`src/rtl/voq_sched_if.sv`:
```
// Switch-side bundle for the VOQ crossbar scheduler: VOQ status in, read and mux controls out.
interface voq_sched_if #(
    parameter int PORT_NUB = 4
);
    localparam int WIDTH_SEL = $clog2(PORT_NUB);

    logic [PORT_NUB*PORT_NUB-1:0]  req;
    logic [PORT_NUB-1:0]           eop;
    logic [PORT_NUB-1:0]           out_ready;
    logic [PORT_NUB-1:0]           rd_en;
    logic [PORT_NUB*WIDTH_SEL-1:0] rd_sel;
    logic [PORT_NUB*WIDTH_SEL-1:0] mux_sel;
    logic [PORT_NUB-1:0]           out_valid;

    modport master (
        output req, eop, out_ready,
        input  rd_en, rd_sel, mux_sel, out_valid
    );

    modport slave (
        input  req, eop, out_ready,
        output rd_en, rd_sel, mux_sel, out_valid
    );
endinterface

```
`src/rtl/voq_sched.sv`:
```
// Packet-granular crossbar scheduler: per-output round-robin over inputs, a rotating
// output-priority pointer to settle input conflicts, and grants held until end of packet.
module voq_sched #(
    parameter int PORT_NUB = 4
) (
    input  logic        clk,
    input  logic        rst,
    voq_sched_if.slave  sw
);
    localparam int WIDTH_SEL = $clog2(PORT_NUB);

    typedef logic [WIDTH_SEL-1:0] sel_t;
    typedef enum logic {IDLE, BUSY} state_e;

    state_e state_q  [PORT_NUB];
    state_e state_d  [PORT_NUB];
    sel_t   gnt_q    [PORT_NUB];
    sel_t   gnt_d    [PORT_NUB];
    sel_t   rr_ptr_q [PORT_NUB];
    sel_t   rr_ptr_d [PORT_NUB];
    sel_t   out_ptr_q;

    logic [PORT_NUB-1:0]           locked;
    logic [PORT_NUB-1:0]           taken;
    logic                          found;
    sel_t                          o_idx;
    sel_t                          i_idx;
    logic [PORT_NUB-1:0]           rd_en_c;
    logic [PORT_NUB-1:0]           out_valid_c;
    logic [PORT_NUB*WIDTH_SEL-1:0] rd_sel_c;
    logic [PORT_NUB*WIDTH_SEL-1:0] mux_sel_c;

    // An input stays locked for as long as any output holds a grant on it.
    always_comb begin
        locked = '0;
        for (int o = 0; o < PORT_NUB; o++) begin
            if (state_q[o] == BUSY) begin
                locked[gnt_q[o]] = 1'b1;
            end
        end
    end

    // Datapath controls depend only on registered state and out_ready.
    always_comb begin
        rd_en_c     = '0;
        rd_sel_c    = '0;
        out_valid_c = '0;
        mux_sel_c   = '0;
        for (int o = 0; o < PORT_NUB; o++) begin
            mux_sel_c[o*WIDTH_SEL +: WIDTH_SEL] = gnt_q[o];
            if (state_q[o] == BUSY) begin
                out_valid_c[o]                                     = sw.out_ready[o];
                rd_en_c[gnt_q[o]]                                  = sw.out_ready[o];
                rd_sel_c[int'(gnt_q[o])*WIDTH_SEL +: WIDTH_SEL]    = sel_t'(o);
            end
        end
    end

    assign sw.rd_en     = rd_en_c;
    assign sw.rd_sel    = rd_sel_c;
    assign sw.out_valid = out_valid_c;
    assign sw.mux_sel   = mux_sel_c;

    // Outputs are visited from out_ptr upward; each idle, ready output takes the first
    // free requesting input from its own rr_ptr, and 'taken' keeps later outputs off it.
    always_comb begin
        taken = '0;
        found = 1'b0;
        o_idx = '0;
        i_idx = '0;
        for (int o = 0; o < PORT_NUB; o++) begin
            state_d[o]  = state_q[o];
            gnt_d[o]    = gnt_q[o];
            rr_ptr_d[o] = rr_ptr_q[o];
        end
        for (int k = 0; k < PORT_NUB; k++) begin
            o_idx = out_ptr_q + sel_t'(k);
            if (state_q[o_idx] == IDLE) begin
                if (sw.out_ready[o_idx]) begin
                    found = 1'b0;
                    for (int j = 0; j < PORT_NUB; j++) begin
                        i_idx = rr_ptr_q[o_idx] + sel_t'(j);
                        if (!found && sw.req[int'(o_idx)*PORT_NUB + int'(i_idx)] &&
                            !locked[i_idx] && !taken[i_idx]) begin
                            found          = 1'b1;
                            taken[i_idx]   = 1'b1;
                            state_d[o_idx] = BUSY;
                            gnt_d[o_idx]   = i_idx;
                        end
                    end
                end
            end else if (rd_en_c[gnt_q[o_idx]] && sw.eop[gnt_q[o_idx]]) begin
                state_d[o_idx]  = IDLE;
                rr_ptr_d[o_idx] = gnt_q[o_idx] + sel_t'(1);
            end
        end
    end

    for (genvar gi = 0; gi < PORT_NUB; gi++) begin : g_out
        always_ff @(posedge clk) begin
            if (rst) begin
                state_q[gi]  <= IDLE;
                gnt_q[gi]    <= '0;
                rr_ptr_q[gi] <= '0;
            end else begin
                state_q[gi]  <= state_d[gi];
                gnt_q[gi]    <= gnt_d[gi];
                rr_ptr_q[gi] <= rr_ptr_d[gi];
            end
        end
    end

    always_ff @(posedge clk) begin
        if (rst) begin
            out_ptr_q <= '0;
        end else begin
            out_ptr_q <= out_ptr_q + sel_t'(1);
        end
    end
endmodule
```
`src/flat_wrapper.sv`:
```
// flat-port wrapper written by rule: the top's interface ports become plain ports
module voq_sched_flat 
#(
    parameter int PORT_NUB = 4
)
  (clk, rst, sw_req, sw_eop, sw_out_ready, sw_rd_en, sw_rd_sel, sw_mux_sel, sw_out_valid);
  voq_sched_if #(.PORT_NUB(PORT_NUB)) sw_i ();
  input  logic clk;
  input  logic rst;
  input wire logic [$bits(sw_i.req)-1:0] sw_req;
  input wire logic [$bits(sw_i.eop)-1:0] sw_eop;
  input wire logic [$bits(sw_i.out_ready)-1:0] sw_out_ready;
  output wire logic [$bits(sw_i.rd_en)-1:0] sw_rd_en;
  output wire logic [$bits(sw_i.rd_sel)-1:0] sw_rd_sel;
  output wire logic [$bits(sw_i.mux_sel)-1:0] sw_mux_sel;
  output wire logic [$bits(sw_i.out_valid)-1:0] sw_out_valid;
  assign sw_i.req = sw_req;
  assign sw_i.eop = sw_eop;
  assign sw_i.out_ready = sw_out_ready;
  assign sw_rd_en = sw_i.rd_en;
  assign sw_rd_sel = sw_i.rd_sel;
  assign sw_mux_sel = sw_i.mux_sel;
  assign sw_out_valid = sw_i.out_valid;
  voq_sched #(.PORT_NUB(PORT_NUB)) u_core (.clk(clk), .rst(rst), .sw(sw_i));
endmodule
```
`config.mk`:
```
export PLATFORM = asap7
export DESIGN_NAME = voq_sched_flat
export DESIGN_NICKNAME = d
export VERILOG_FILES = /design/src/rtl/voq_sched_if.sv /design/src/rtl/voq_sched.sv /design/src/flat_wrapper.sv
export SDC_FILE = /design/constraint.sdc
export NUM_CORES = 1
export LEC_CHECK = 0
export BUFFER_PORTS_ARGS = -buffer_cell BUFx2_ASAP7_75t_R
export CORE_ASPECT_RATIO = 1.25
export CORE_MARGIN = 3
export CORE_UTILIZATION = 60
export CORNER = BC
export DETAILED_ROUTE_END_ITERATION = 8
export PLACE_DENSITY_LB_ADDON = 0.25
export SLEW_MARGIN = 20
export SYNTH_ARGS = -nofsm -noshare
export SYNTH_HDL_FRONTEND = slang
export SYNTH_SLANG_ARGS = --single-unit
```
`constraint.sdc`:
```
# times in ps, capacitances in fF
create_clock -name clk -period 2160 [get_ports clk]
set_clock_uncertainty 15 [all_clocks]
set_input_delay 432 -clock clk [delete_from_list [all_inputs] [get_ports clk]]
set_output_delay 432 -clock clk [all_outputs]
set_load 10 [all_outputs]
```
`asap7_excerpts/config.mk`:
```
# From asap7/config.mk (excerpt)
# A value set with ?= is a default, which the design's own settings replace.
export DONT_USE_CELLS          = *x1p*_ASAP7* *xp*_ASAP7*
export DONT_USE_CELLS          += SDF* ICG*
export MIN_ROUTING_LAYER       ?= M2
export MIN_CLK_ROUTING_LAYER   ?= M4
export MAX_ROUTING_LAYER       ?= M7
```
`asap7_excerpts/tech.lef`:
```
# From asap7/lef/asap7_tech_1x_201209.lef (excerpt)
LAYER M1
  TYPE ROUTING ;
  DIRECTION VERTICAL ;
  PITCH 0.036 ;
  WIDTH 0.018 ;
END M1
LAYER M2
  TYPE ROUTING ;
  DIRECTION HORIZONTAL ;
  WIDTH 0.018 ;
  PITCH 0.045 0.036 ;
END M2
LAYER M3
  TYPE ROUTING ;
  DIRECTION VERTICAL ;
  PITCH 0.036 ;
  WIDTH 0.018 ;
END M3
LAYER M4
  TYPE ROUTING ;
  DIRECTION HORIZONTAL ;
  PITCH 0.048 ;
  WIDTH 0.024 ;
END M4
LAYER M5
  TYPE ROUTING ;
  DIRECTION VERTICAL ;
  PITCH 0.048 ;
  WIDTH 0.024 ;
END M5
LAYER M6
  TYPE ROUTING ;
  DIRECTION HORIZONTAL ;
  PITCH 0.064 ;
  WIDTH 0.032 ;
END M6
LAYER M7
  TYPE ROUTING ;
  DIRECTION VERTICAL ;
  PITCH 0.064 ;
  WIDTH 0.032 ;
  TYPE ROUTING ;
  DIRECTION VERTICAL ;
END M7
# From asap7/lef/asap7sc7p5t_28_R_1x_220121a.lef (excerpt)
SITE asap7sc7p5t
  CLASS CORE ;
  SIZE 0.054 BY 0.270 ;
END asap7sc7p5t
```
`asap7_excerpts/setRC.tcl`:
```
# From asap7/setRC.tcl (excerpt)
# kohm/um and fF/um, for estimates until the routed wires are extracted.
set_layer_rc -layer M2 -resistance 4.62311E-02 -capacitance 1.84542E-01
set_layer_rc -layer M3 -resistance 3.63251E-02 -capacitance 1.53955E-01
set_layer_rc -layer M4 -resistance 2.03083E-02 -capacitance 1.89434E-01
set_layer_rc -layer M5 -resistance 1.93005E-02 -capacitance 1.71593E-01
set_layer_rc -layer M6 -resistance 1.18619E-02 -capacitance 1.76146E-01
set_layer_rc -layer M7 -resistance 1.25311E-02 -capacitance 1.47030E-01
set_wire_rc -signal -resistance 3.23151E-02 -capacitance 1.73323E-01
set_wire_rc -clock -resistance 5.13971E-02 -capacitance 1.44549E-01
```
`asap7_excerpts/cells.lib`:
```
/* Parts of the Liberty data used for synthesis and timing (excerpt, values as in the source). It
   holds, for a selection of cell families, the type with the most total area after synthesis (run
   1). It also covers part of the worst setup path after layout (run 1). Some of that path's arcs
   have their delay table, in full. Of an arc's conditions, only those that set its delay on the
   path are kept. Units and nominal conditions, the same in each file, are given once. Other cells,
   attributes and tables are omitted. */
/* asap7/lib/NLDM/asap7sc7p5t_AO_RVT_FF_nldm_211120.lib.gz */
library (asap7sc7p5t_AO_RVT_FF_nldm_211120) {
  delay_model : table_lookup;
  capacitive_load_unit (1,ff);
  leakage_power_unit : "1pW";
  time_unit : "1ps";
  voltage_unit : "1V";
  nom_temperature : 0;
  nom_voltage : 0.77;
  operating_conditions (PVT_0P77V_0C) {
    process : 1;
    temperature : 0;
    voltage : 0.77;
  }
  lu_table_template (delay_template_7x7_x1) {
    variable_1 : input_net_transition;
    variable_2 : total_output_net_capacitance;
  }
  cell (AO21x1_ASAP7_75t_R) {
    area : 0.08748;
    leakage_power () {
      value : 82.0151;
    }
    pin (Y) {
      direction : output;
      function : "(A1 * A2) + (B)";
    }
    pin (A1) {
      direction : input;
      capacitance : 0.620008;
      rise_capacitance : 0.620008;
      fall_capacitance : 0.611597;
    }
    pin (A2) {
      direction : input;
      capacitance : 0.634173;
      rise_capacitance : 0.634173;
      fall_capacitance : 0.634001;
    }
    pin (B) {
      direction : input;
      capacitance : 0.634463;
      rise_capacitance : 0.626818;
      fall_capacitance : 0.634463;
    }
  }
  cell (AO33x2_ASAP7_75t_R) {
    area : 0.1458;
    pin (Y) {
      direction : output;
      function : "(A1 * A2 * A3) + (B1 * B2 * B3)";
      timing () {
        related_pin : "A2";
        timing_sense : positive_unate;
        timing_type : combinational;
        when : "(A1 * A3 * B1 * B2 * !B3)";
        cell_fall (delay_template_7x7_x1) {
          index_1 ("5, 10, 20, 40, 80, 160, 320");
          index_2 ("1.44, 2.88, 5.76, 11.52, 23.04, 46.08, 92.16");
          values ( \
            "28.9636, 31.9531, 36.7362, 44.6419, 58.7578, 85.793, 139.356", \
            "30.1748, 33.1754, 37.9356, 45.8381, 59.9858, 87.0252, 140.582", \
            "32.4365, 35.4465, 40.1975, 48.1284, 62.2983, 89.3419, 142.896", \
            "37.1603, 40.1319, 44.896, 52.7931, 66.8279, 93.948, 147.512", \
            "44.7763, 47.8961, 52.8247, 60.8343, 75.0475, 102.138, 155.673", \
            "56.2582, 59.6073, 64.8108, 73.1179, 87.5025, 114.663, 168.228", \
            "73.9604, 77.676, 83.3276, 92.0916, 106.848, 134.118, 187.714" \
          );
        }
      }
    }
    pin (A1) {
      direction : input;
      capacitance : 0.545852;
      rise_capacitance : 0.540959;
      fall_capacitance : 0.545852;
    }
    pin (A2) {
      direction : input;
      capacitance : 0.48147;
      rise_capacitance : 0.48147;
      fall_capacitance : 0.478782;
    }
    pin (A3) {
      direction : input;
      capacitance : 0.514887;
      rise_capacitance : 0.514887;
      fall_capacitance : 0.511435;
    }
    pin (B1) {
      direction : input;
      capacitance : 0.579361;
      rise_capacitance : 0.578952;
      fall_capacitance : 0.579361;
    }
    pin (B2) {
      direction : input;
      capacitance : 0.521092;
      rise_capacitance : 0.521092;
      fall_capacitance : 0.514242;
    }
    pin (B3) {
      direction : input;
      capacitance : 0.542474;
      rise_capacitance : 0.542474;
      fall_capacitance : 0.534776;
    }
  }
}
/* asap7/lib/NLDM/asap7sc7p5t_OA_RVT_FF_nldm_211120.lib.gz */
library (asap7sc7p5t_OA_RVT_FF_nldm_211120) {
  lu_table_template (delay_template_7x7_x1) {
    variable_1 : input_net_transition;
    variable_2 : total_output_net_capacitance;
  }
  cell (OA211x2_ASAP7_75t_R) {
    area : 0.11664;
    leakage_power () {
      value : 109.87;
    }
    pin (Y) {
      direction : output;
      function : "(A1 * B * C) + (A2 * B * C)";
    }
    pin (A1) {
      direction : input;
      capacitance : 0.541166;
      rise_capacitance : 0.536639;
      fall_capacitance : 0.541166;
    }
    pin (A2) {
      direction : input;
      capacitance : 0.570419;
      rise_capacitance : 0.570067;
      fall_capacitance : 0.570419;
    }
    pin (B) {
      direction : input;
      capacitance : 0.437017;
      rise_capacitance : 0.437017;
      fall_capacitance : 0.430291;
    }
    pin (C) {
      direction : input;
      capacitance : 0.447261;
      rise_capacitance : 0.447261;
      fall_capacitance : 0.439142;
    }
  }
  cell (OAI21x1_ASAP7_75t_R) {
    area : 0.11664;
    pin (Y) {
      direction : output;
      function : "(!A1 * !A2) + (!B)";
      timing () {
        related_pin : "B";
        timing_sense : negative_unate;
        timing_type : combinational;
        when : "(!A1 * A2)";
        cell_rise (delay_template_7x7_x1) {
          index_1 ("5, 10, 20, 40, 80, 160, 320");
          index_2 ("0.72, 1.44, 2.88, 5.76, 11.52, 23.04, 46.08");
          values ( \
            "4.5153, 5.54415, 7.57303, 11.4357, 19.1459, 34.3898, 64.7947", \
            "5.77036, 7.0775, 9.24196, 13.1404, 20.8487, 36.113, 66.6582", \
            "7.50921, 9.28714, 12.1151, 16.6274, 24.3531, 39.5391, 69.91", \
            "9.86958, 12.2873, 16.1448, 22.1334, 31.2917, 46.626, 77.0045", \
            "13.2078, 16.3835, 21.5228, 29.6533, 41.9807, 60.5372, 91.1939", \
            "17.9193, 22.0923, 29.0096, 39.9201, 56.6237, 81.5074, 118.539", \
            "24.5461, 30.0234, 39.1347, 53.7712, 76.0547, 110.118, 159.793" \
          );
        }
      }
    }
    pin (A1) {
      direction : input;
      capacitance : 1.23921;
      rise_capacitance : 1.23921;
      fall_capacitance : 1.22492;
    }
    pin (A2) {
      direction : input;
      capacitance : 1.07892;
      rise_capacitance : 1.07761;
      fall_capacitance : 1.07892;
    }
    pin (B) {
      direction : input;
      capacitance : 1.37889;
      rise_capacitance : 1.37827;
      fall_capacitance : 1.37889;
    }
  }
}
/* asap7/lib/NLDM/asap7sc7p5t_SIMPLE_RVT_FF_nldm_211120.lib.gz */
library (asap7sc7p5t_SIMPLE_RVT_FF_nldm_250407) {
  lu_table_template (delay_template_7x7) {
    variable_1 : input_net_transition;
    variable_2 : total_output_net_capacitance;
  }
  cell (AND2x2_ASAP7_75t_R) {
    area : 0.08748;
    cell_leakage_power : 91.3895;
    leakage_power () {
      value : 91.3895;
    }
    pin (Y) {
      direction : output;
      function : "(A * B)";
    }
    pin (A) {
      direction : input;
      capacitance : 0.565527;
      rise_capacitance : 0.565527;
      fall_capacitance : 0.554236;
    }
    pin (B) {
      direction : input;
      capacitance : 0.577011;
      rise_capacitance : 0.576139;
      fall_capacitance : 0.577011;
    }
  }
  cell (NAND2x1_ASAP7_75t_R) {
    area : 0.08748;
    cell_leakage_power : 73.0228;
    leakage_power () {
      value : 73.0228;
    }
    pin (Y) {
      direction : output;
      function : "(!A) + (!B)";
    }
    pin (A) {
      direction : input;
      capacitance : 1.07898;
      rise_capacitance : 1.07898;
      fall_capacitance : 1.04531;
    }
    pin (B) {
      direction : input;
      capacitance : 1.08055;
      rise_capacitance : 1.07894;
      fall_capacitance : 1.08055;
    }
  }
  cell (OR3x1_ASAP7_75t_R) {
    area : 0.08748;
    pin (Y) {
      direction : output;
      function : "(A) + (B) + (C)";
      timing () {
        related_pin : "C";
        timing_sense : positive_unate;
        timing_type : combinational;
        cell_fall (delay_template_7x7) {
          index_1 ("5, 10, 20, 40, 80, 160, 320");
          index_2 ("0.72, 1.44, 2.88, 5.76, 11.52, 23.04, 46.08");
          values ( \
            "19.7481, 22.3152, 26.5745, 33.9556, 47.627, 74.3527, 127.546", \
            "20.6325, 23.1986, 27.4568, 34.8433, 48.5186, 75.2448, 128.466", \
            "22.3352, 24.8895, 29.1497, 36.5426, 50.231, 76.9363, 130.167", \
            "24.8863, 27.5249, 31.9081, 39.4055, 53.1461, 79.8719, 133.097", \
            "28.8688, 31.6153, 36.1276, 43.787, 57.6517, 84.5071, 137.781", \
            "35.5537, 38.5003, 43.2339, 51.0964, 65.1403, 92.0723, 145.468", \
            "46.9844, 50.262, 55.4162, 63.687, 78.1133, 105.19, 158.615" \
          );
        }
      }
    }
    pin (A) {
      direction : input;
      capacitance : 0.653695;
      rise_capacitance : 0.653695;
      fall_capacitance : 0.652467;
    }
    pin (B) {
      direction : input;
      capacitance : 0.613187;
      rise_capacitance : 0.60146;
      fall_capacitance : 0.613187;
    }
    pin (C) {
      direction : input;
      capacitance : 0.646268;
      rise_capacitance : 0.633163;
      fall_capacitance : 0.646268;
    }
  }
}
```
### Use of the excerpt's cells after synthesis (run 1)

Cells by type
* AO21x1: number 206, area 18.021 sq um
* AND2x2: number 168, area 14.697 sq um
* NAND2x1: number 131, area 11.460 sq um
* OA211x2: number 87, area 10.148 sq um
* OR3x1: number 71, area 6.211 sq um
* OAI21x1: number 28, area 3.266 sq um
* AO33x2: number 9, area 1.312 sq um
* types not in the excerpt (42): number 790, area 87.670 sq um
* all cells: number 1490, area 152.784 sq um

### Worst setup path after layout (run 1), arc by arc

Extracted parasitics: loads include the wires, and delays are computed at the effective capacitance, not at the whole load.

* path type: input-to-reg
* input arrival: 432.0 ps

Arc by arc
* BUFx2: timing arc A->Y, edge in and out fall->fall, input wire delay 0.1 ps, input slew 0.2 ps, fanout 12, load capacitance 9.04 fF, cell delay 20.8 ps, arrival at the output 452.9 ps
* OA211x2: timing arc B->Y, edge in and out fall->fall, input wire delay 0.9 ps, input slew 27.7 ps, fanout 1, load capacitance 1.01 fF, cell delay 32.1 ps, arrival at the output 485.9 ps
* AO211x2: timing arc B->Y, edge in and out fall->fall, input wire delay 0.1 ps, input slew 12.4 ps, fanout 2, load capacitance 1.32 fF, cell delay 18.4 ps, arrival at the output 504.3 ps
* AO33x2: timing arc B2->Y, edge in and out fall->fall, input wire delay 0.1 ps, input slew 9.3 ps, fanout 2, load capacitance 2.13 fF, cell delay 30.9 ps, arrival at the output 535.3 ps
* AO221x1: timing arc C->Y, edge in and out fall->fall, input wire delay 0.3 ps, input slew 13.1 ps, fanout 1, load capacitance 1.28 fF, cell delay 24.8 ps, arrival at the output 560.3 ps
* OA31x2: timing arc A3->Y, edge in and out fall->fall, input wire delay 0.1 ps, input slew 11.7 ps, fanout 21, load capacitance 18.11 fF, cell delay 38.8 ps, arrival at the output 599.2 ps
* OR4x1: timing arc A->Y, edge in and out fall->fall, input wire delay 0.7 ps, input slew 53.7 ps, fanout 12, load capacitance 10.65 fF, cell delay 59.9 ps, arrival at the output 659.8 ps
* OR3x1: timing arc C->Y, edge in and out fall->fall, input wire delay 0.7 ps, input slew 62.3 ps, fanout 4, load capacitance 3.24 fF, cell delay 35.1 ps, arrival at the output 695.6 ps
* AO33x2: timing arc A2->Y, edge in and out fall->fall, input wire delay 0.2 ps, input slew 22.4 ps, fanout 1, load capacitance 1.12 fF, cell delay 32.3 ps, arrival at the output 728.2 ps
* OA31x2: timing arc A1->Y, edge in and out fall->fall, input wire delay 0.1 ps, input slew 10.3 ps, fanout 12, load capacitance 9.72 fF, cell delay 29.1 ps, arrival at the output 757.3 ps
* AO211x2: timing arc B->Y, edge in and out fall->fall, input wire delay 1.7 ps, input slew 32.9 ps, fanout 6, load capacitance 4.91 fF, cell delay 27.7 ps, arrival at the output 786.8 ps
* OA211x2: timing arc A1->Y, edge in and out fall->fall, input wire delay 0.2 ps, input slew 17.7 ps, fanout 1, load capacitance 0.53 fF, cell delay 23.3 ps, arrival at the output 810.2 ps
* AO32x1: timing arc B2->Y, edge in and out fall->fall, input wire delay 0.0 ps, input slew 11.1 ps, fanout 1, load capacitance 1.57 fF, cell delay 25.5 ps, arrival at the output 835.7 ps
* AOI21x1: timing arc B->Y, edge in and out fall->rise, input wire delay 0.2 ps, input slew 14.2 ps, fanout 3, load capacitance 3.01 fF, cell delay 16.3 ps, arrival at the output 852.3 ps
* AOI211x1: timing arc A2->Y, edge in and out rise->fall, input wire delay 0.2 ps, input slew 24.2 ps, fanout 6, load capacitance 4.83 fF, cell delay 33.9 ps, arrival at the output 886.4 ps
* OR3x1: timing arc B->Y, edge in and out fall->fall, input wire delay 0.3 ps, input slew 63.6 ps, fanout 7, load capacitance 5.84 fF, cell delay 43.9 ps, arrival at the output 930.6 ps
* OR3x1: timing arc B->Y, edge in and out fall->fall, input wire delay 0.4 ps, input slew 35.3 ps, fanout 1, load capacitance 1.40 fF, cell delay 27.6 ps, arrival at the output 958.7 ps
* OAI21x1: timing arc B->Y, edge in and out fall->rise, input wire delay 0.1 ps, input slew 12.7 ps, fanout 4, load capacitance 3.79 fF, cell delay 11.2 ps, arrival at the output 969.9 ps
* AO221x1: timing arc B1->Y, edge in and out rise->rise, input wire delay 0.4 ps, input slew 32.9 ps, fanout 8, load capacitance 6.84 fF, cell delay 41.5 ps, arrival at the output 1011.8 ps
* AND4x2: timing arc B->Y, edge in and out rise->rise, input wire delay 0.5 ps, input slew 47.1 ps, fanout 13, load capacitance 12.56 fF, cell delay 50.8 ps, arrival at the output 1063.1 ps
* AO221x1: timing arc A1->Y, edge in and out rise->rise, input wire delay 2.0 ps, input slew 48.1 ps, fanout 1, load capacitance 0.71 fF, cell delay 30.8 ps, arrival at the output 1095.9 ps
* OR4x1: timing arc D->Y, edge in and out rise->rise, input wire delay 0.1 ps, input slew 10.3 ps, fanout 1, load capacitance 0.73 fF, cell delay 12.8 ps, arrival at the output 1108.8 ps
* OA211x2: timing arc B->Y, edge in and out rise->rise, input wire delay 0.1 ps, input slew 7.4 ps, fanout 1, load capacitance 0.67 fF, cell delay 18.9 ps, arrival at the output 1127.8 ps

* data arrival time: 1127.9 ps
* required time: 2178.1 ps
* path slack: 1050.2 ps

==> impl_metrics.env, run 1 <==
export IMPL_status="finished, final reports clean"
export IMPL_cts_made_buffers=3
export IMPL_hpwl_mm=3.53
export IMPL_arrival_ps=1128
export IMPL_reg2reg_depth=23
export IMPL_die_area_um2=483
export IMPL_stdcell_area_um2=150
export IMPL_cts_clk_slew_worst_paths_ps=18
export IMPL_vias_per_cell=9.91
export IMPL_ys_warn_count=1
export IMPL_drv_slew=0
export IMPL_min_period_ps=1110
export IMPL_switching_share=0.557
export IMPL_rows=65
export IMPL_cp_max_fo=21
export IMPL_async_reset_ff_frac=0
export IMPL_cp_start_kind="input pin"
export IMPL_coreArea_um2=249
export IMPL_grt_pass1_vias=12600
export IMPL_yosysUniqueCellTypes=49
export IMPL_r2r_end="u_core.gnt_q[3][1]"
export IMPL_holdWs_ps=60.2
export IMPL_syn_to_final_growth_pct=-1.83
export IMPL_grt_first_pass_wirelength_mm=7.00
export IMPL_p_clk_frac=0.015
export IMPL_post_cts_resized=0
export IMPL_crit_required_ps=2178
export IMPL_overflow=0
export IMPL_hold_path_class="register to register"
export IMPL_drtIter0Drc=591
export IMPL_setup_tns_final_ps=0
export IMPL_fin_cells=1539
export IMPL_ctsHoldBuffers=0
export IMPL_clock_path_buffers=2
export IMPL_max_vdd_ir_drop_mv=1.03
export IMPL_globalplace_congestion=0.683
export IMPL_wire_per_inst_um=3.09
export IMPL_final_hold_viol_count=0
export IMPL_p_leak_nw=101
export IMPL_max_freq_mhz=901
export IMPL_synth_net_count=1516
export IMPL_io_pins=50
export IMPL_cts_root_buf="BUFx4"
export IMPL_ys_seq_area_frac=0.0420
export IMPL_p_comb_frac=0.911
export IMPL_synth_seq_cells=22
export IMPL_final_nets=1436
export IMPL_power_density_mw_per_mm2=3900
export IMPL_syn_avg_cell_area_um2=0.103
export IMPL_final_util=0.602
export IMPL_pwr_share_seq=0.074
export IMPL_r2r_start="u_core.out_ptr_q[0]"
export IMPL_antenna_left=0
export IMPL_fin_ws_ps=1050
export IMPL_initial_utilization=0.613
export IMPL_hold_depth=1
export IMPL_htreeDepth=1
export IMPL_clkSinkCount=22
export IMPL_switching_power_uw=326
export IMPL_grt_max_degree=66
export IMPL_worstHoldStart="u_core.gnt_q[1][0]"
export IMPL_relSlewSlack=0.217
export IMPL_ys_flop_type="DFFHQNx1"
export IMPL_synth_area_um2=153
export IMPL_die_h_um=23.8
export IMPL_vias=15200
export IMPL_period_share=0.514
export IMPL_preCtsSetupSlack_ps=1015
export IMPL_num_antenna_cells=0
export IMPL_rsz0062_at_grt="false"
export IMPL_dpl_cell_area_um2=150
export IMPL_hold_path_end="u_core.rr_ptr_q[1][0]"
export IMPL_post_route_drc_count=0
export IMPL_ff2ff_setup_slack_ps=1229
export IMPL_placedCellCount=1535
export IMPL_clk_latency_ps=40
export IMPL_io_buffers=49
export IMPL_cts_tree="done"
export IMPL_p_total_uw=585
export IMPL_gr_usage_all_layers=0.111
export IMPL_routed_wirelength_mm=4.76
export IMPL_synth_cells=1490
export IMPL_worstMarginPinSlew_ps=251
export IMPL_crit_type="input pin to register"
export IMPL_worstSetupEndpointType="register"
export IMPL_setup_viol=0
export IMPL_firstDrtPassIters=5
export IMPL_die_w_um=20.3
export IMPL_p_int_uw=259
export IMPL_cts_setup_buffers=0
export IMPL_layout_drive_gt1_share=0.358
export IMPL_maxCapViolations=0
## worst max-delay path: stages
cell      delay [ps]
BUFx2             21
OA211x2           32
AO211x2           18
AO33x2            31
AO221x1           25
OA31x2            39
OR4x1             60
OR3x1             35
AO33x2            32
OA31x2            29
AO211x2           28
OA211x2           23
AO32x1            25
AOI21x1           16
AOI211x1          34
OR3x1             44
OR3x1             28
OAI21x1           11
AO221x1           42
AND4x2            51
AO221x1           31
OR4x1             13
OA211x2           19
## placed cells by master, fill, tap and decap left out, types with 5 or more instances in the layout
cell type / netlist / final
BUFx2: 116 / 50
AO211x2: 13 / 13
AOI21x1: 34 / 34
OR5x1: 9 / 9
AND2x2: 168 / 168
OA22x2: 5 / 5
AOI211x1: 15 / 15
DFFHQNx1: 22 / 21
OR2x2: 27 / 27
AO22x1: 16 / 16
OR4x1: 22 / 22
AO32x1: 34 / 34
AO21x1: 206 / 206
NOR2x1: 38 / 38
OA21x2: 86 / 86
AO221x1: 38 / 38
AO33x2: 9 / 9
AOI221x1: 7 / 7
AND3x1: 94 / 94
XNOR2x2: 5 / 5
NAND2x1: 131 / 131
NAND3x1: 7 / 7
AND5x1: 7 / 7
OAI22x1: 11 / 11
OA33x2: 9 / 9
AND4x1: 23 / 23
OA211x2: 87 / 87
INVx1: 75 / 75
OAI21x1: 28 / 28
OR3x1: 71 / 71
OA31x2: 10 / 10
AOI22x1: 14 / 14
AO31x2: 11 / 11
## worst max path at each step
stage,from,endpoint,cells past startpoint
finish,sw_req[7],u_core.gnt_q[3][1],23
detailed placement,sw_req[7],u_core.gnt_q[3][1],23
CTS,sw_req[7],u_core.gnt_q[3][1],23
floorplan,sw_req[5],u_core.gnt_q[0][0],27
global route,sw_req[7],u_core.gnt_q[0][1],23
global placement,sw_req[7],u_core.gnt_q[3][1],23
## cell type report
type	instances	area, um^2
clock buffer	4	0.379
sequential	22	6.43
inverter	78	3.47
timing repair buffer	53	4.07
multi-input combinational	1252	132
tap	130	3.79
fill	1493	99.3
## power groups by stage
stage                     combinational, mW  sequential [mW]  clock [mW]
final                                 0.533           0.0432     0.00882
after global routing                  0.546           0.0432     0.00926
after global placement                0.518           0.0430           0
after floorplan                       0.496           0.0268           0
after detailed placement              0.522           0.0428           0
after CTS                             0.523           0.0424     0.00880
## cells in the mapped netlist, types with 5 or more instances
cell | n | share of area
AO211x2 | 13 | 0.020
AOI21x1 | 34 | 0.026
NAND2x1 | 131 | 0.075
AOI22x1 | 14 | 0.013
NOR2x1 | 38 | 0.022
OA21x2 | 86 | 0.057
AND2x2 | 168 | 0.096
OR2x2 | 27 | 0.015
BUFx6f | 11 | 0.010
BUFx2 | 116 | 0.055
NAND3x1 | 7 | 0.0073
AO33x2 | 9 | 0.0086
OA33x2 | 9 | 0.0086
AO32x1 | 34 | 0.026
AND3x1 | 94 | 0.054
DFFHQNx1 | 22 | 0.042
AO221x1 | 38 | 0.036
AND5x1 | 7 | 0.0053
AO22x1 | 16 | 0.014
OA31x2 | 10 | 0.014
OR3x1 | 71 | 0.041
OA211x2 | 87 | 0.066
AO21x1 | 206 | 0.12
AOI211x1 | 15 | 0.017
BUFx3 | 10 | 0.0057
OR4x1 | 22 | 0.015
XNOR2x2 | 5 | 0.0052
OA22x2 | 5 | 0.0048
AOI221x1 | 7 | 0.0094
AO31x2 | 11 | 0.017
AND4x1 | 23 | 0.015
INVx1 | 75 | 0.021
OR5x1 | 9 | 0.0069
OAI22x1 | 11 | 0.010
OAI21x1 | 28 | 0.021
## cells by family after synthesis
family,synth area share
AOI/OAI and AO/OA,0.493
xor gates and xnor gates,0.00630
buffers and inverters,0.0950
DFF,0.0420
and+or+nand+nor,0.364
## routing by layer
metal	track usage	routed length, um	up-vias
M6	0	0	0
M3	0.249	2450	1594
M2	0.232	1400	7993
M7	0	0	-
M1	-	-	5451
M5	0.0269	204	0
M4	0.0188	701	208
## sequential cells by signal, summed over array words and instances, names as in the netlist
register          flops
u_core.out_ptr_q      2
u_core.rr_ptr_q       8
u_core.gnt_q          8
u_core.state_q        4
(Power assumes the default switching activity.)
==> run 2, diff against run 1 <==
==> constraint.sdc (replaced) <==
# times in ps, capacitances in fF
create_clock -name clk -period 1050 [get_ports clk]
set_clock_uncertainty 15 [all_clocks]
set_input_delay 210 -clock clk [delete_from_list [all_inputs] [get_ports clk]]
set_output_delay 210 -clock clk [all_outputs]
set_load 10 [all_outputs]
==> impl_metrics.env, run 2 (synthesis gave the netlist of run 1 again) <==
export IMPL_ctsHoldBuffers=0
export IMPL_switching_share=0.557
export IMPL_overflow=0
export IMPL_antenna_left=0
export IMPL_io_buffers=49
export IMPL_status="finished, final reports clean"
export IMPL_m4_length_um=634
export IMPL_hpwl_mm=3.51
export IMPL_power_density_mw_per_mm2=7990
export IMPL_highest_layer="M7"
export IMPL_fillerInstances=1484
export IMPL_crit_required_ps=1067
export IMPL_initial_utilization=0.613
export IMPL_setup_tns_final_ps=0
export IMPL_cts_root_buf="BUFx4"
export IMPL_clk_latency_ps=40
export IMPL_grt_pass1_vias=12700
export IMPL_drv_slew=0
export IMPL_final_nets=1437
export IMPL_grt_max_degree=88
export IMPL_vias=15200
export IMPL_die_w_um=20.3
export IMPL_setup_viol=0
export IMPL_htreeDepth=1
export IMPL_crit_type="input pin to register"
export IMPL_worstSetupEndpointType="register"
export IMPL_rsz0062_at_grt="false"
export IMPL_post_cts_resized=0
export IMPL_routed_wirelength_mm=4.70
export IMPL_num_antenna_cells=0
export IMPL_maxCapViolations=0
export IMPL_layout_common_cells="AO21x1, AND2x2, NAND2x1, AND3x1, OA211x2"
export IMPL_min_period_ps=890
export IMPL_globalplace_congestion=0.688
export IMPL_worstMarginPinSlew_ps=237
export IMPL_arrival_ps=907
export IMPL_syn_to_final_growth_pct=-1.70
export IMPL_rows=65
export IMPL_cp_start_kind="input pin"
export IMPL_cts_made_buffers=3
export IMPL_final_hold_viol_count=0
export IMPL_grt_first_pass_wirelength_mm=6.93
export IMPL_layout_drive_gt1_share=0.359
export IMPL_die_h_um=23.8
export IMPL_wl_m3_mm=2.48
export IMPL_cp_max_fo=21
export IMPL_firstDrtPassIters=4
export IMPL_max_freq_mhz=1120
export IMPL_pwr_share_seq=0.072
export IMPL_vias_per_cell=9.89
export IMPL_relSlewSlack=0.259
export IMPL_cts_tree="done"
export IMPL_fin_cells=1540
export IMPL_wire_per_inst_um=3.05
export IMPL_placedCellCount=1536
export IMPL_hold_path_class="register to register"
export IMPL_post_route_drc_count=0
export IMPL_wl_m2_mm=1.41
export IMPL_cts_setup_buffers=0
export IMPL_p_comb_frac=0.913
export IMPL_final_common_cell="AO21x1"
export IMPL_switching_power_uw=668
export IMPL_period_share=0.847
export IMPL_top_regs="u_core.gnt_q (8), u_core.rr_ptr_q (8), u_core.state_q (4)"
export IMPL_clock_path_buffers=2
export IMPL_clkSinkCount=22
export IMPL_io_pins=50
export IMPL_p_clk_frac=0.015
export IMPL_max_vdd_ir_drop_mv=2.36
export IMPL_die_area_um2=483
export IMPL_p_leak_nw=102
export IMPL_cts_clk_slew_worst_paths_ps=17
export IMPL_p_int_uw=532
export IMPL_drtIter0Drc=567
export IMPL_final_util=0.603
export IMPL_gr_usage_all_layers=0.109
export IMPL_coreArea_um2=249
## run 2: cell types whose count changed in the layout (fill, tap and decap cells not counted), sizes merged
cell  previous run  this run
BUF             57        58
## run 2: worst paths after layout
path,startpoint,end,slack [ps],cells past startpoint
hold reg to reg,u_core.gnt_q[1][0],u_core.rr_ptr_q[1][0],59,1
setup / recovery,sw_req[7],u_core.gnt_q[3][1],160,23
hold / removal,u_core.gnt_q[1][0],u_core.rr_ptr_q[1][0],59,1
setup reg to reg,u_core.out_ptr_q[0],u_core.gnt_q[3][1],167,24
## run 2: critical path, stage by stage
cell and delay, ps:
BUFx2 21, OA211x2 32, AO211x2 18, AO33x2 30, AO221x1 25, OA31x2 39, OR4x1 59, OR3x1 36
AO33x2 33, OA31x2 29, AO211x2 28, OA211x2 24, AO32x1 25, AOI21x1 15, AOI211x1 34, OR3x1 44
OR3x1 28, OAI21x1 11, AO221x1 41, AND4x2 51, AO221x1 31, OR4x1 12, OA211x2 19
## run 2: per-stage QoR
stage          power [mW]  worst slack, ps  hold WS (ps)  area, um^2
6_report             1.20              160          59.5         150
2_1_floorplan        1.08              208          48.1         153
5_1_grt              1.23              150          59.7         150
3_3_place_gp         1.15              133          58.8         150
3_5_place_dp         1.16              127          58.1         150
4_1_cts              1.18              174          58.9         150
## run 2: power groups by stage
stage               combinational [mW]  clock (mW)  sequential, mW
floorplan                         1.02           0          0.0551
global placement                  1.07           0          0.0867
detailed placement                1.07           0          0.0865
CTS                               1.08      0.0181          0.0853
global route                      1.12      0.0189          0.0868
finish                            1.10      0.0182          0.0867
## run 2: final cells by class
class / instances / area, um^2 / area share
clock buffers: 4 / 0.379 / 0.00252
inverters: 78 / 3.47 / 0.0231
multi-input cells: 1252 / 132 / 0.878
flip-flops and latches: 22 / 6.43 / 0.0428
well taps: 130 / 3.79 / 0.0252
repair buffers: 54 / 4.27 / 0.0284
## run 2: per-layer routing
| layer | vias to the layer above | track usage |
|---|---|---|
| M6 | 4 | 0 |
| M7 | - | 0 |
| M3 | 1502 | 0.250 |
| M4 | 168 | 0.0215 |
| M2 | 8098 | 0.225 |
| M1 | 5453 | - |
| M5 | 8 | 0.0221 |
